**src/rtl/wb_port_arbiter.sv**
```systemverilog
`default_nettype none
// +--------------------------------------------------------------------------+
// | wb_port_arbiter: shares one register-file write port between the         |
// | pipeline writeback and a buffered long-latency unit result stream.        |
// | Optional macro WB_ARB_STARVE_GUARD_EN: forced drain of a starved head.    |
// | Rev 1.0                                                                   |
// +--------------------------------------------------------------------------+
module wb_port_arbiter #(
  parameter int FIFO_DEPTH   = 2,
  parameter int STARVE_LIMIT = 8
) (
  input  logic                  clk,
  input  logic                  rst_n,
  input  logic                  i_pipe_valid,
  input  logic [4:0]            i_pipe_wbs,
  input  logic [31:0]           i_pipe_wbd,
  input  logic                  i_pipe_wbv,
  output logic                  o_pipe_stall,
  input  logic                  i_lu_valid,
  input  logic [4:0]            i_lu_wbs,
  input  logic [31:0]           i_lu_wbd,
  output logic                  o_lu_ready,
  output logic                  o_rf_we,
  output logic [4:0]            o_rf_waddr,
  output logic [31:0]           o_rf_wdata,
  output logic [FIFO_DEPTH-1:0] o_lu_pending
);
  localparam int            c_AW   = $clog2(FIFO_DEPTH);
  localparam logic [c_AW:0] c_FULL = (c_AW + 1)'(FIFO_DEPTH);

  typedef enum logic [1:0] {
    S_NORMAL = 2'd0,
    S_DRAIN  = 2'd1,
    S_FORCE  = 2'd2
  } state_t;

  if ((FIFO_DEPTH < 2) || (FIFO_DEPTH > 8) || ((FIFO_DEPTH & (FIFO_DEPTH - 1)) != 0) ||
      (STARVE_LIMIT < 1)) begin : g_param_chk
    $error("wb_port_arbiter: illegal FIFO_DEPTH or STARVE_LIMIT");
  end

  state_t                r_state;
  logic                  r_stall;
  logic [4:0]            r_wbs [FIFO_DEPTH];
  logic [31:0]           r_wbd [FIFO_DEPTH];
  logic [FIFO_DEPTH-1:0] r_live;
  logic [c_AW-1:0]       r_rd_ptr;
  logic [c_AW-1:0]       r_wr_ptr;
  logic [c_AW:0]         r_count;
  logic [c_AW:0]         w_count_nxt;
  logic                  w_full;
  logic                  w_push;
  logic                  w_pipe_wants;
  logic                  w_pipe_go;
  logic                  w_pop;
  logic                  w_head_live;
  logic                  w_kill;
  logic                  w_push_live;
  logic                  w_force_go;

  always_comb begin
    w_full       = (r_count == c_FULL);
    w_push       = i_lu_valid && !w_full;
    w_pipe_wants = i_pipe_valid && i_pipe_wbv;
    w_pipe_go    = w_pipe_wants && !r_stall;
    w_pop        = (r_count != '0) && (r_stall || !w_pipe_wants);
    w_head_live  = r_live[r_rd_ptr];
    w_kill       = w_pipe_go && (i_pipe_wbs != 5'd0);
    // An lu result arriving alongside a pipeline write to the same register is older: drop it.
    w_push_live  = (i_lu_wbs != 5'd0) && !(w_kill && (i_lu_wbs == i_pipe_wbs));
    w_count_nxt  = r_count + {{c_AW{1'b0}}, w_push} - {{c_AW{1'b0}}, w_pop};
  end

  assign o_pipe_stall = r_stall;
  assign o_lu_ready   = !w_full;
  assign o_rf_we      = rst_n && (w_kill || (w_pop && w_head_live));
  assign o_rf_waddr   = w_pipe_go ? i_pipe_wbs : r_wbs[r_rd_ptr];
  assign o_rf_wdata   = w_pipe_go ? i_pipe_wbd : r_wbd[r_rd_ptr];
  assign o_lu_pending = r_live;

  always_ff @(posedge clk) begin
    if (w_push) begin
      r_wbs[r_wr_ptr] <= i_lu_wbs;
      r_wbd[r_wr_ptr] <= i_lu_wbd;
    end
  end

  always_ff @(posedge clk or negedge rst_n) begin
    if (!rst_n) begin
      r_live   <= '0;
      r_rd_ptr <= '0;
      r_wr_ptr <= '0;
      r_count  <= '0;
    end else begin
      for (int i = 0; i < FIFO_DEPTH; i++) begin
        if (w_push && (r_wr_ptr == c_AW'(i))) begin
          r_live[i] <= w_push_live;
        end else if ((w_pop && (r_rd_ptr == c_AW'(i))) ||
                     (w_kill && r_live[i] && (r_wbs[i] == i_pipe_wbs))) begin
          r_live[i] <= 1'b0;
        end
      end
      if (w_pop) begin
        r_rd_ptr <= r_rd_ptr + c_AW'(1);
      end
      if (w_push) begin
        r_wr_ptr <= r_wr_ptr + c_AW'(1);
      end
      r_count <= w_count_nxt;
    end
  end

`ifdef WB_ARB_STARVE_GUARD_EN
  localparam int              c_SW          = $clog2(STARVE_LIMIT + 1);
  localparam logic [c_SW-1:0] c_STARVE_LAST = c_SW'(STARVE_LIMIT - 1);

  logic [c_SW-1:0] r_starve;
  logic            w_blocked;

  assign w_blocked  = (r_state == S_NORMAL) && (r_count != '0) && w_head_live && w_pipe_wants;
  assign w_force_go = w_blocked && (r_starve == c_STARVE_LAST) && !(w_full && i_lu_valid);

  always_ff @(posedge clk or negedge rst_n) begin
    if (!rst_n) begin
      r_starve <= '0;
    end else if (!w_blocked || w_force_go || (w_full && i_lu_valid)) begin
      r_starve <= '0;
    end else begin
      r_starve <= r_starve + c_SW'(1);
    end
  end
`else
  assign w_force_go = 1'b0;
`endif

  always_ff @(posedge clk or negedge rst_n) begin
    if (!rst_n) begin
      r_state <= S_NORMAL;
      r_stall <= 1'b0;
    end else begin
      case (r_state)
        S_NORMAL: begin
          if (w_full && i_lu_valid) begin
            r_state <= S_DRAIN;
            r_stall <= 1'b1;
          end else if (w_force_go) begin
            r_state <= S_FORCE;
            r_stall <= 1'b1;
          end
        end
        S_DRAIN: begin
          if (w_count_nxt == '0) begin
            r_state <= S_NORMAL;
            r_stall <= 1'b0;
          end
        end
        default: begin
          r_state <= S_NORMAL;
          r_stall <= 1'b0;
        end
      endcase
    end
  end

endmodule
`default_nettype wire
```
**config.mk**
```make
export PLATFORM = ihp-sg13g2
export DESIGN_NAME = wb_port_arbiter
export DESIGN_NICKNAME = d
export VERILOG_FILES = /design/src/rtl/wb_port_arbiter.sv
export SDC_FILE = /design/constraint.sdc
export NUM_CORES = 1
export LEC_CHECK = 0
export ABC_AREA = 1
export BUFFER_PORTS_ARGS = -buffer_cell sg13g2_buf_4
export CAP_MARGIN = 30
export CORE_AREA = 20 20 175 178
export CTS_BUF_LIST = sg13g2_buf_4
export CTS_CLUSTER_SIZE = 7
export DETAILED_ROUTE_END_ITERATION = 10
export DIE_AREA = 0 0 195 198
export PLACE_DENSITY = 0.64
export SLEW_MARGIN = 10
export SYNTH_ARGS = -nofsm -noshare
export SYNTH_HDL_FRONTEND = slang
export SYNTH_SLANG_ARGS = --single-unit
```
**constraint.sdc**
```tcl
create_clock -name clk -period 0.9 [get_ports clk]
set_input_delay 0.045 -clock clk [delete_from_list [all_inputs] [get_ports clk]]
set_output_delay 0.045 -clock clk [all_outputs]
set_load 0.05 [all_outputs]
```
==> flow_metrics.tcl, run 1 <==
set metrics [dict create \
    fp.dieArea_um2 38610 \
    worstSetupPathType "flip-flop to output pin" \
    skew_ns 0.006550 \
    synth_top_area_share_pct 50.87 \
    switching_share_pct 34.41 \
    cts_sinks 81 \
    crit_path_end_kind "output pin" \
    hpwl_mm 13.89 \
    path_clk_slew_ns 0.05 \
    final_antenna_net_count 0 \
    synth_area_leaders "dfrbpq_1 51%, a21oi_1 13%, nor2_1 11%, o21ai_1 4.4%, nand2b_1 4.3%" \
    cp.arrival_ns 1.19 \
    cts_made_buffers 17 \
    p_sw_w 0.006973 \
    drv_fanout 1 \
    fin_ws_ns -0.3382 \
    wl_mm 17.66 \
    rsz0062_at_grt "yes" \
    leakagePower_nw 798.3 \
    num_vias 4232 \
    grt_pass1_wl_mm 28.97 \
    place_area_um2 11310 \
    intPower_w 0.01329 \
    placementRows 41 \
    holdWs_ns 0.04501 \
    maxSlewHeadroom_pct 93.26 \
    power_frac_seq_pct 38.7 \
    synth_flop_cell "dfrbpq_1" \
    cp-start-kind "flip-flop" \
    yosysSeqAreaShare_pct 50.87 \
    area_growth_pct 67.92 \
    yosysUniqueCellTypes 23 \
    synth_area_um2 7800 \
    cts_tree "done" \
    core_region_area_um2 23950 \
    violations "fanout limit, setup timing" \
    n_tap_cell 0 \
    clockPowerShare_pct 8.0 \
    cts-root-buf "buf_4" \
    gp_congestion 0.5393 \
    outcome "finished, violations left" \
    initial_core_util_pct 32.56 \
    nFillCells 1332 \
    ir_drop_v 0.03384 \
    clk_path_buf_depth 2 \
    setup_viol 104 \
    ios 121 \
    post-route-drc-count 0 \
    avgSynthCellArea_um2 14.61 \
    combPwrFrac_pct 53.3 \
    clk_latency_ns 0.29 \
    grt_pass1_vias 4621 \
    fp.dieH_um 198 \
    grt_use_total_pct 6.456 \
    drtPass1Iterations 4 \
    worstPathRequired_ns 0.85 \
    fmax_ghz 0.8076 \
    period_needed_ns 1.238 \
    min_path_type "input port to flip-flop" \
    finalInstanceArea_um2 13100 \
    postSynthCellCount 534 \
    n_antenna_cell 0 \
    io_buffers 120 \
    slew_violations 0 \
    h-tree-depth 4 \
    grt-ovfl-total 0 \
    final_layout_size_suffix_gt1_share_pct 39.98 \
    power.density_nw_per_um2 1547 \
    wl_per_cell_um 20.59 \
    grt_max_degree 17 \
    crit_fanout 4 \
    maxCapViolCount 0 \
    min_period_over_period_pct 137.6 \
    yosys.area.top_type "dfrbpq_1" \
    die_width_um 195 \
    antenna_found_initial 0 \
    ys_seq_elements 81 \
    first_iter_violations 87 \
    tightest_slew_ns 0.1689 \
    finalHoldViolations 0 \
    viasPerCell 4.932 \
    yosysWarnings 1 \
    nets 924 \
]
## power by group through the flow
stage | clock network [W] | registers (W) | logic [W]
after floorplan | 0 | 0.00784 | 0.00630
after global placement | 0 | 0.00785 | 0.00915
after detailed placement | 0 | 0.00790 | 0.00929
after CTS | 0.00169 | 0.00785 | 0.0109
after global routing | 0.00184 | 0.00798 | 0.0116
final | 0.00162 | 0.00784 | 0.0108
## through the flow
step / util, % / setup WS, ns / instances / setup TNS [ns] / power (W)
after floorplan: - / -0.1581 / 607 / -6.119 / 0.01414
after global placement: 47.20 / -0.1046 / 775 / -3.873 / 0.01700
after detailed placement: 47.20 / -0.1361 / 775 / -6.639 / 0.01719
after CTS: 54.53 / -0.3617 / 855 / -14.71 / 0.02041
after global routing: 54.68 / -0.4662 / 858 / -23.73 / 0.02144
final: 54.68 / -0.3382 / 858 / -13.12 / 0.02027
## placed cells by master, fill, tap and decap left out
| master | instances |
|---|---|
| nor2b_2 | 3 |
| nand4_1 | 3 |
| dfrbpq_2 | 3 |
| inv_2 | 1 |
| nand2_2 | 12 |
| nor2_1 | 69 |
| nor2_2 | 49 |
| inv_4 | 2 |
| buf_2 | 12 |
| nand2_1 | 9 |
| inv_1 | 56 |
| buf_8 | 61 |
| xnor2_1 | 8 |
| a21oi_2 | 78 |
| tiehi | 74 |
| nor3_1 | 6 |
| dlygate4sd3_1 | 38 |
| nor2b_1 | 2 |
| nand3_1 | 10 |
| nand2b_1 | 37 |
| a21oi_1 | 35 |
| buf_16 | 5 |
| buf_4 | 117 |
| dfrbpq_1 | 78 |
| a221oi_1 | 1 |
| buf_1 | 42 |
| o21ai_1 | 38 |
| xor2_1 | 9 |
## critical path, cell delays in order, from the launching register on
cell and delay (ns):
dfrbpq_2 0.19, inv_2 0.03, nand3_1 0.09, buf_4 0.11
nand2_2 0.05, buf_8 0.08, nor2_2 0.03, a221oi_1 0.17
nor2b_2 0.07, buf_8 0.09
## timing repair
action | in CTS | in global routing
hold buffers | 38 | 0
gates resized for setup | 101 | 4
pin swaps | 16 | 4
setup buffers | 11 | 5
endpoints found under the setup margin | 112 | 117
endpoints found under the hold margin | 81 | 0
## state kept, by name, indices dropped and copies added (netlist names)
signal and count:
o_pipe_stall 1, r_count 2, r_rd_ptr 1, o_lu_pending 2, r_wbd 64, r_wr_ptr 1
r_wbs 10
## final timing paths
kind,startpoint,to,slack (ns),cells past startpoint
setup / recovery,o_pipe_stall,o_rf_we,-0.34,9
hold / removal,i_lu_valid,o_pipe_stall,0.05,4
setup reg to reg,o_pipe_stall,o_pipe_stall,-0.15,12
hold reg to reg,r_wbd[0][27],r_wbd[0][27],0.30,2
max in group asynchronous,rst_n,r_wr_ptr,0.54,2
min in group asynchronous,rst_n,r_rd_ptr,0.34,2
## cells by family after synthesis
logic type,after synthesis,share of synthesized area [%]
buffers and inverters,83,7.560
other,1,0.09304
flip-flops,81,50.87
XOR/XNOR,17,3.164
AO/OA/AOI/OAI,152,17.75
AND/OR/NAND/NOR,200,20.56
## cells in the mapped netlist (2+ instances only)
cell / instances
xnor2_1: 8
buf_2: 13
nor2b_1: 4
nand2_1: 14
nand2_2: 7
nor2_1: 116
inv_1: 43
nand2b_1: 37
buf_1: 22
nand3_1: 10
dfrbpq_1: 81
nand4_1: 3
buf_4: 3
a21oi_1: 113
nor3_1: 6
nor2_2: 2
xor2_1: 9
o21ai_1: 38
## layout make-up
class	count	area [µm²]	area share (%)
flip-flops and latches	81	3974	30.34
clock buffers	17	246.8	1.884
multi-input cells	369	3856	29.44
repair buffers	258	4151	31.69
clock inverters	15	81.65	0.6234
inverters	44	252.2	1.925
tie cells	74	537.1	4.100
## metal layers
| metal | vias to the layer above | wire length [µm] | part of all wire [%] | track usage (%) |
|---|---|---|---|---|
| Metal2 | 1838 | 10060 | 57 | 17.02 |
| Metal1 | 2355 | - | - | - |
| Metal4 | 0 | 241 | 1.4 | 0.01164 |
| Metal3 | 39 | 7362 | 42 | 9.695 |
| Metal5 | - | 0 | 0 | 0 |
No activity file was read; power rests on OpenSTA's default activity.
==> run 2: changes to the inputs <==
ABC_CLOCK_PERIOD_IN_PS = 900   (was default)
CTS_BUF_LIST = default   (was sg13g2_buf_4)
GPL_TIMING_DRIVEN = 0   (was default)
==> run 2 against run 1 <==
The flow still finishes with violations (fanout limit, setup timing). Global-route usage up 1.4 points. Die area unchanged. First-iteration DRC count rose to 2.7 times the previous value. Combinational power up 39%. Design area up 25%. Sequential share of layout area down 6.0 points. Clock power up 150%. Core utilization up 14 points. Wire length up 32%. Cell count up 4.1%. Setup slack worse by 0.056 ns. Hold slack worse by 0.017 ns.
==> flow_metrics.tcl, run 2 (same netlist as run 1, synthesis figures left out) <==
set metrics [dict create \
    outcome "finished, violations left" \
    violations "fanout limit, setup timing" \
    n_tap_cell 0 \
    seqCellArea_um2 3975 \
    r2r_slack_ns -0.25 \
    crit_fanout 3 \
    largest_register_ffs 64 \
    final_common_cell "a21oi_2" \
    clk_path_buf_depth 2 \
    mostFrequentLayoutCells "106 x a21oi_2, 89 x nor2_2, 81 x buf_16" \
    fp.dieArea_um2 38610 \
    reg2reg_depth 12 \
    cp.arrival_ns 1.25 \
    cp-start-kind "flip-flop" \
    tightest_slew_ns 0.1824 \
    area_growth_pct 109.5 \
    worstPathCellList "inv_2, nand3_1, buf_4, buf_8, buf_1, buf_8, buf_8, nor2_2, a21oi_2, buf_8" \
    grt_use_total_pct 7.809 \
    fmax_ghz 0.7724 \
    period_needed_ns 1.295 \
    finalHoldViolations 0 \
    holdPathStages 4 \
    reg_top3 "r_wbd: 64 flops, r_wbs: 10 flops" \
    grt_pass1_wl_mm 34.11 \
    grt-ovfl-total 0 \
    min_to "o_pipe_stall" \
    min_from "i_lu_valid" \
    gp_congestion 0.5450 \
    antenna_found_initial 0 \
    drv_fanout 1 \
    nets 959 \
    cts_tree "done" \
    wl_per_cell_um 26.20 \
    cts_sinks 81 \
    die_width_um 195 \
    fp.dieH_um 198 \
    core_region_area_um2 23950 \
    cpPeakStageDelay_ns 0.19 \
    r2r-end "r_wbd[1][26]" \
    drtPass1Iterations 4 \
    slowest_stage "dfrbpq_2" \
    first_iter_violations 231 \
    cp_top_family "buffers and inverters" \
    path_common_cell "buf_8" \
    io_buffers 115 \
    holdWs_ns 0.02788 \
    cts-root-buf "buf_8" \
    rsz0062_at_grt "yes" \
    place_area_um2 11190 \
    max_flop_register "r_wbd" \
    clk_latency_ns 0.30 \
    n_antenna_cell 0 \
    setup_viol 117 \
    wl_mm 23.39 \
    multi_input_area_um2 4150 \
    min_path_type "input port to flip-flop" \
    fin_ws_ns -0.3946 \
    min_period_over_period_pct 143.8 \
    maxCapViolCount 0 \
    grt_max_degree 17 \
    nFillCells 998 \
    initial_core_util_pct 32.56 \
    worstPathRequired_ns 0.85 \
    ios 121 \
    critPathBufInv 7 \
    skew_ns 0.02022 \
    power.density_nw_per_um2 1650 \
    timing.setup.tns_ns -27.89 \
    maxSlewHeadroom_pct 92.73 \
    slew_violations 0 \
    finalInstanceArea_um2 16340 \
    viasPerCell 5.233 \
    final_layout_size_suffix_gt1_share_pct 51.06 \
    num_vias 4673 \
    placementRows 41 \
    crit_path_end_kind "output pin" \
    rr_startpoint "r_count[0]" \
    ir_drop_v 0.01741 \
    grt_pass1_vias 4846 \
    h-tree-depth 4 \
    post-route-drc-count 0 \
    path_clk_slew_ns 0.03 \
    final_antenna_net_count 0 \
    leakagePower_nw 711.7 \
    hpwl_mm 16.12 \
    cts_made_buffers 17 \
    worstSetupPathType "flip-flop to output pin" \
    total_power_w 0.02696 \
]
[run 2: cell types whose count changed in the layout (fill, tap and decap cells not counted), sizes merged]
cell / delta
buf: +35
[run 2: final cells by class]
| class | count | area share, % |
|---|---|---|
| sequential | 81 | 24.32 |
| multi-input combinational | 369 | 25.39 |
| clock buffer | 17 | 4.585 |
| buffer | 34 | 6.916 |
| tie | 74 | 3.286 |
| clock inverter | 15 | 0.4996 |
| inverter | 44 | 1.543 |
| timing repair buffer | 259 | 33.46 |
[run 2: how the worst max path moves through the flow]
stage | startpoint | endpoint | slack (ns) | cells past startpoint
after global placement | r_rd_ptr | o_rf_wdata[5] | -0.26 | 6
after floorplan | r_count[0] | o_pipe_stall | -0.16 | 10
after global routing | r_rd_ptr | o_rf_wdata[5] | -0.52 | 8
after detailed placement | r_count[0] | r_wbd[1][14] | -0.92 | 11
final | o_pipe_stall | o_rf_wdata[31] | -0.39 | 10
after CTS | o_pipe_stall | o_rf_wdata[15] | -0.37 | 10
[run 2: report_power, final]
group | internal (W) | switching [W] | total (W)
logic | 0.00841 | 0.00659 | 0.0150
registers | 0.00721 | 0.000756 | 0.00796
clock network | 0.00271 | 0.00128 | 0.00399
total | 0.0183 | 0.00863 | 0.0270
[run 2: metal layers]
metal / wire, µm / vias to the layer above / GRT usage, %
Metal4: 783 / 4 / 0.2094
Metal2: 13420 / 2110 / 20.84
Metal3: 9167 / 127 / 11.39
Metal5: 21 / - / 0
Metal1: - / 2432 / -
[run 2: repair_timing]
action                                 CTS  global route
cloned                                   0             0
resized for setup                      284            94
setup buffers                           45            35
pin swaps                               34            38
endpoints found under the hold margin   81             0
hold buffers                            38             0
setup endpoints to repair              116           119
[run 2: through the flow]
| stage | utilization, % | std cells | setup WS, ns |
|---|---|---|---|
| floorplan | - | 607 | -0.1581 |
| global placement | 45.74 | 722 | -0.2594 |
| detailed placement | 46.71 | 754 | -0.9152 |
| CTS | 63.94 | 866 | -0.3727 |
| global route | 68.23 | 893 | -0.5228 |
| finish | 68.23 | 893 | -0.3946 |
[run 2: tightest hold or removal path, stage by stage]
cell and delay, ns:
buf_4 0.06, inv_1 0.05, o21ai_1 0.07, nor2b_2 0.08
==> run 3: changes to the inputs <==
MAX_ROUTING_LAYER = Metal4   (was default)
==> run 3 against run 2 <==
The flow still finishes with violations (fanout limit, setup timing). First-iteration DRC count is 1.7% higher. Sequential power hardly changed. Core utilization is 0.23 points higher. Via count is 0.83% higher. Die area stayed put. Flip-flop and latch count stayed put. Critical path type unchanged. Largest cell class unchanged.
==> flow_metrics.tcl, run 3 (same netlist as run 1, synthesis figures left out) <==
set metrics [dict create \
    wl_per_cell_um 26.94 \
    nFillCells 1001 \
    gp_congestion 0.6776 \
    min_to "r_wr_ptr" \
    use_metal2_pct 20.91 \
    cp.arrival_ns 1.25 \
    worstSetupPathType "flip-flop to output pin" \
    io_buffers 115 \
    final_antenna_net_count 0 \
    cts-root-buf "buf_8" \
    outcome "finished, violations left" \
    fmax_ghz 0.7705 \
    grt_max_degree 17 \
    maxCapViolCount 0 \
    crit_fanout 8 \
    ios 121 \
    largest_register_ffs 64 \
    ir_drop_v 0.02202 \
    antenna_found_initial 0 \
    holdWs_ns 0.1373 \
    path_clk_slew_ns 0.03 \
    num_vias 4712 \
    h-tree-depth 4 \
    crit_path_end_kind "output pin" \
    wl_mm 24.11 \
    finalHoldViolations 0 \
    skew_ns 0.01118 \
    min_period_over_period_pct 144.2 \
    drv_fanout 1 \
    min_path_type "input port to flip-flop" \
    setup_viol 117 \
    reg2reg_depth 12 \
    cts_tree "done" \
    grt-ovfl-total 0 \
    initial_core_util_pct 32.56 \
    min_from "i_lu_valid" \
    fin_ws_ns -0.3979 \
    final_layout_size_suffix_gt1_share_pct 51.06 \
    leakagePower_nw 707.4 \
    place_area_um2 11190 \
    r2r_slack_ns -0.25 \
    grt_pass1_vias 4889 \
    clk_latency_ns 0.30 \
    finalInstanceArea_um2 16400 \
    worstPathRequired_ns 0.85 \
    n_tap_cell 0 \
    r2r-end "r_wbd[0][10]" \
    holdPathStages 4 \
    hpwl_mm 16.12 \
    fp.dieArea_um2 38610 \
    finalCoreUtilization_pct 68.46 \
    metal4_usage_pct 0.2094 \
    first_iter_violations 235 \
    clk_path_buf_depth 2 \
    die_width_um 195 \
    n_antenna_cell 0 \
    cts_made_buffers 17 \
    max_flop_register "r_wbd" \
    core_region_area_um2 23950 \
    fp.dieH_um 198 \
    maxSlewHeadroom_pct 91.97 \
    violations "fanout limit, setup timing" \
    reg_top3 "r_wbd: 64 flops, r_wbs: 10 flops" \
    viasPerCell 5.265 \
    timing.setup.tns_ns -28.18 \
    grt_pass1_wl_mm 34.22 \
    cts_sinks 81 \
    slew_violations 0 \
    mostFrequentLayoutCells "107 x a21oi_2, 87 x nor2_2, 83 x buf_16" \
    rsz0062_at_grt "yes" \
    placementRows 41 \
    multi_input_area_um2 4148 \
    tightest_slew_ns 0.2013 \
    grt_use_total_pct 10.87 \
    post-route-drc-count 0 \
    cp-start-kind "flip-flop" \
    power.density_nw_per_um2 1653 \
    nets 961 \
    drtPass1Iterations 4 \
    period_needed_ns 1.298 \
    area_growth_pct 110.2 \
    seqCellArea_um2 3975 \
    gr-max-usage-layer "Metal2" \
    grt_use_metal3_pct 11.34 \
    final_common_cell "a21oi_2" \
    rr_startpoint "r_count[0]" \
]
## run 3: power by group
group / switching (W) / internal (W) / total [W]
Sequential: 0.000772 / 0.00721 / 0.00798
Combinational: 0.00667 / 0.00845 / 0.0151
Clock: 0.00129 / 0.00271 / 0.00400
## run 3: worst max-delay path by stage
stage / startpoint / end / slack, ns / cells after the start
3_5_place_dp: r_count[0] / r_wbd[1][14] / -0.92 / 11
4_1_cts: o_pipe_stall / o_rf_wdata[15] / -0.37 / 10
5_1_grt: r_rd_ptr / o_rf_wdata[5] / -0.49 / 8
6_report: r_rd_ptr / o_rf_wdata[5] / -0.40 / 8
3_3_place_gp: r_rd_ptr / o_rf_wdata[5] / -0.26 / 6
2_1_floorplan: r_count[0] / o_pipe_stall / -0.16 / 10
## run 3: repair_timing
item | 4_1_cts | 5_1_grt
hold buffers | 38 | 1
endpoints found under the hold margin | 81 | 1
setup buffers | 45 | 38
pin swaps | 34 | 41
gates resized for setup | 284 | 97
setup endpoints to repair | 116 | 119
## run 3: per-stage QoR
step | setup WS, ns | total power (W) | std cells
2_1_floorplan | -0.1581 | 0.01414 | 607
3_3_place_gp | -0.2594 | 0.01679 | 722
3_5_place_dp | -0.9152 | 0.01723 | 754
4_1_cts | -0.3727 | 0.02560 | 866
5_1_grt | -0.4886 | 0.02818 | 895
6_report | -0.3979 | 0.02711 | 895
## run 3: area by class of cell
cell class / instances / share of cell area [%]
Inverter: 44 / 1.538
Clock buffer: 17 / 4.570
Buffer: 32 / 6.340
Clock inverter: 15 / 0.4979
Tie cell: 74 / 3.275
Multi-Input combinational cell: 369 / 25.29
Sequential cell: 81 / 24.24
Timing Repair Buffer: 263 / 34.24
## run 3: critical path: stages, from the launching register on
cell,delay [ns]
dfrbpq_2,0.20
inv_4,0.03
buf_1,0.07
buf_1,0.10
buf_2,0.15
nand2b_1,0.08
o21ai_1,0.10
a21oi_2,0.11
buf_8,0.11
## run 3: per-layer routing
layer	vias to the layer above	wire, µm
Metal4	0	951
Metal3	122	9278
Metal1	2441	-
Metal5	-	0
Metal2	2149	13880
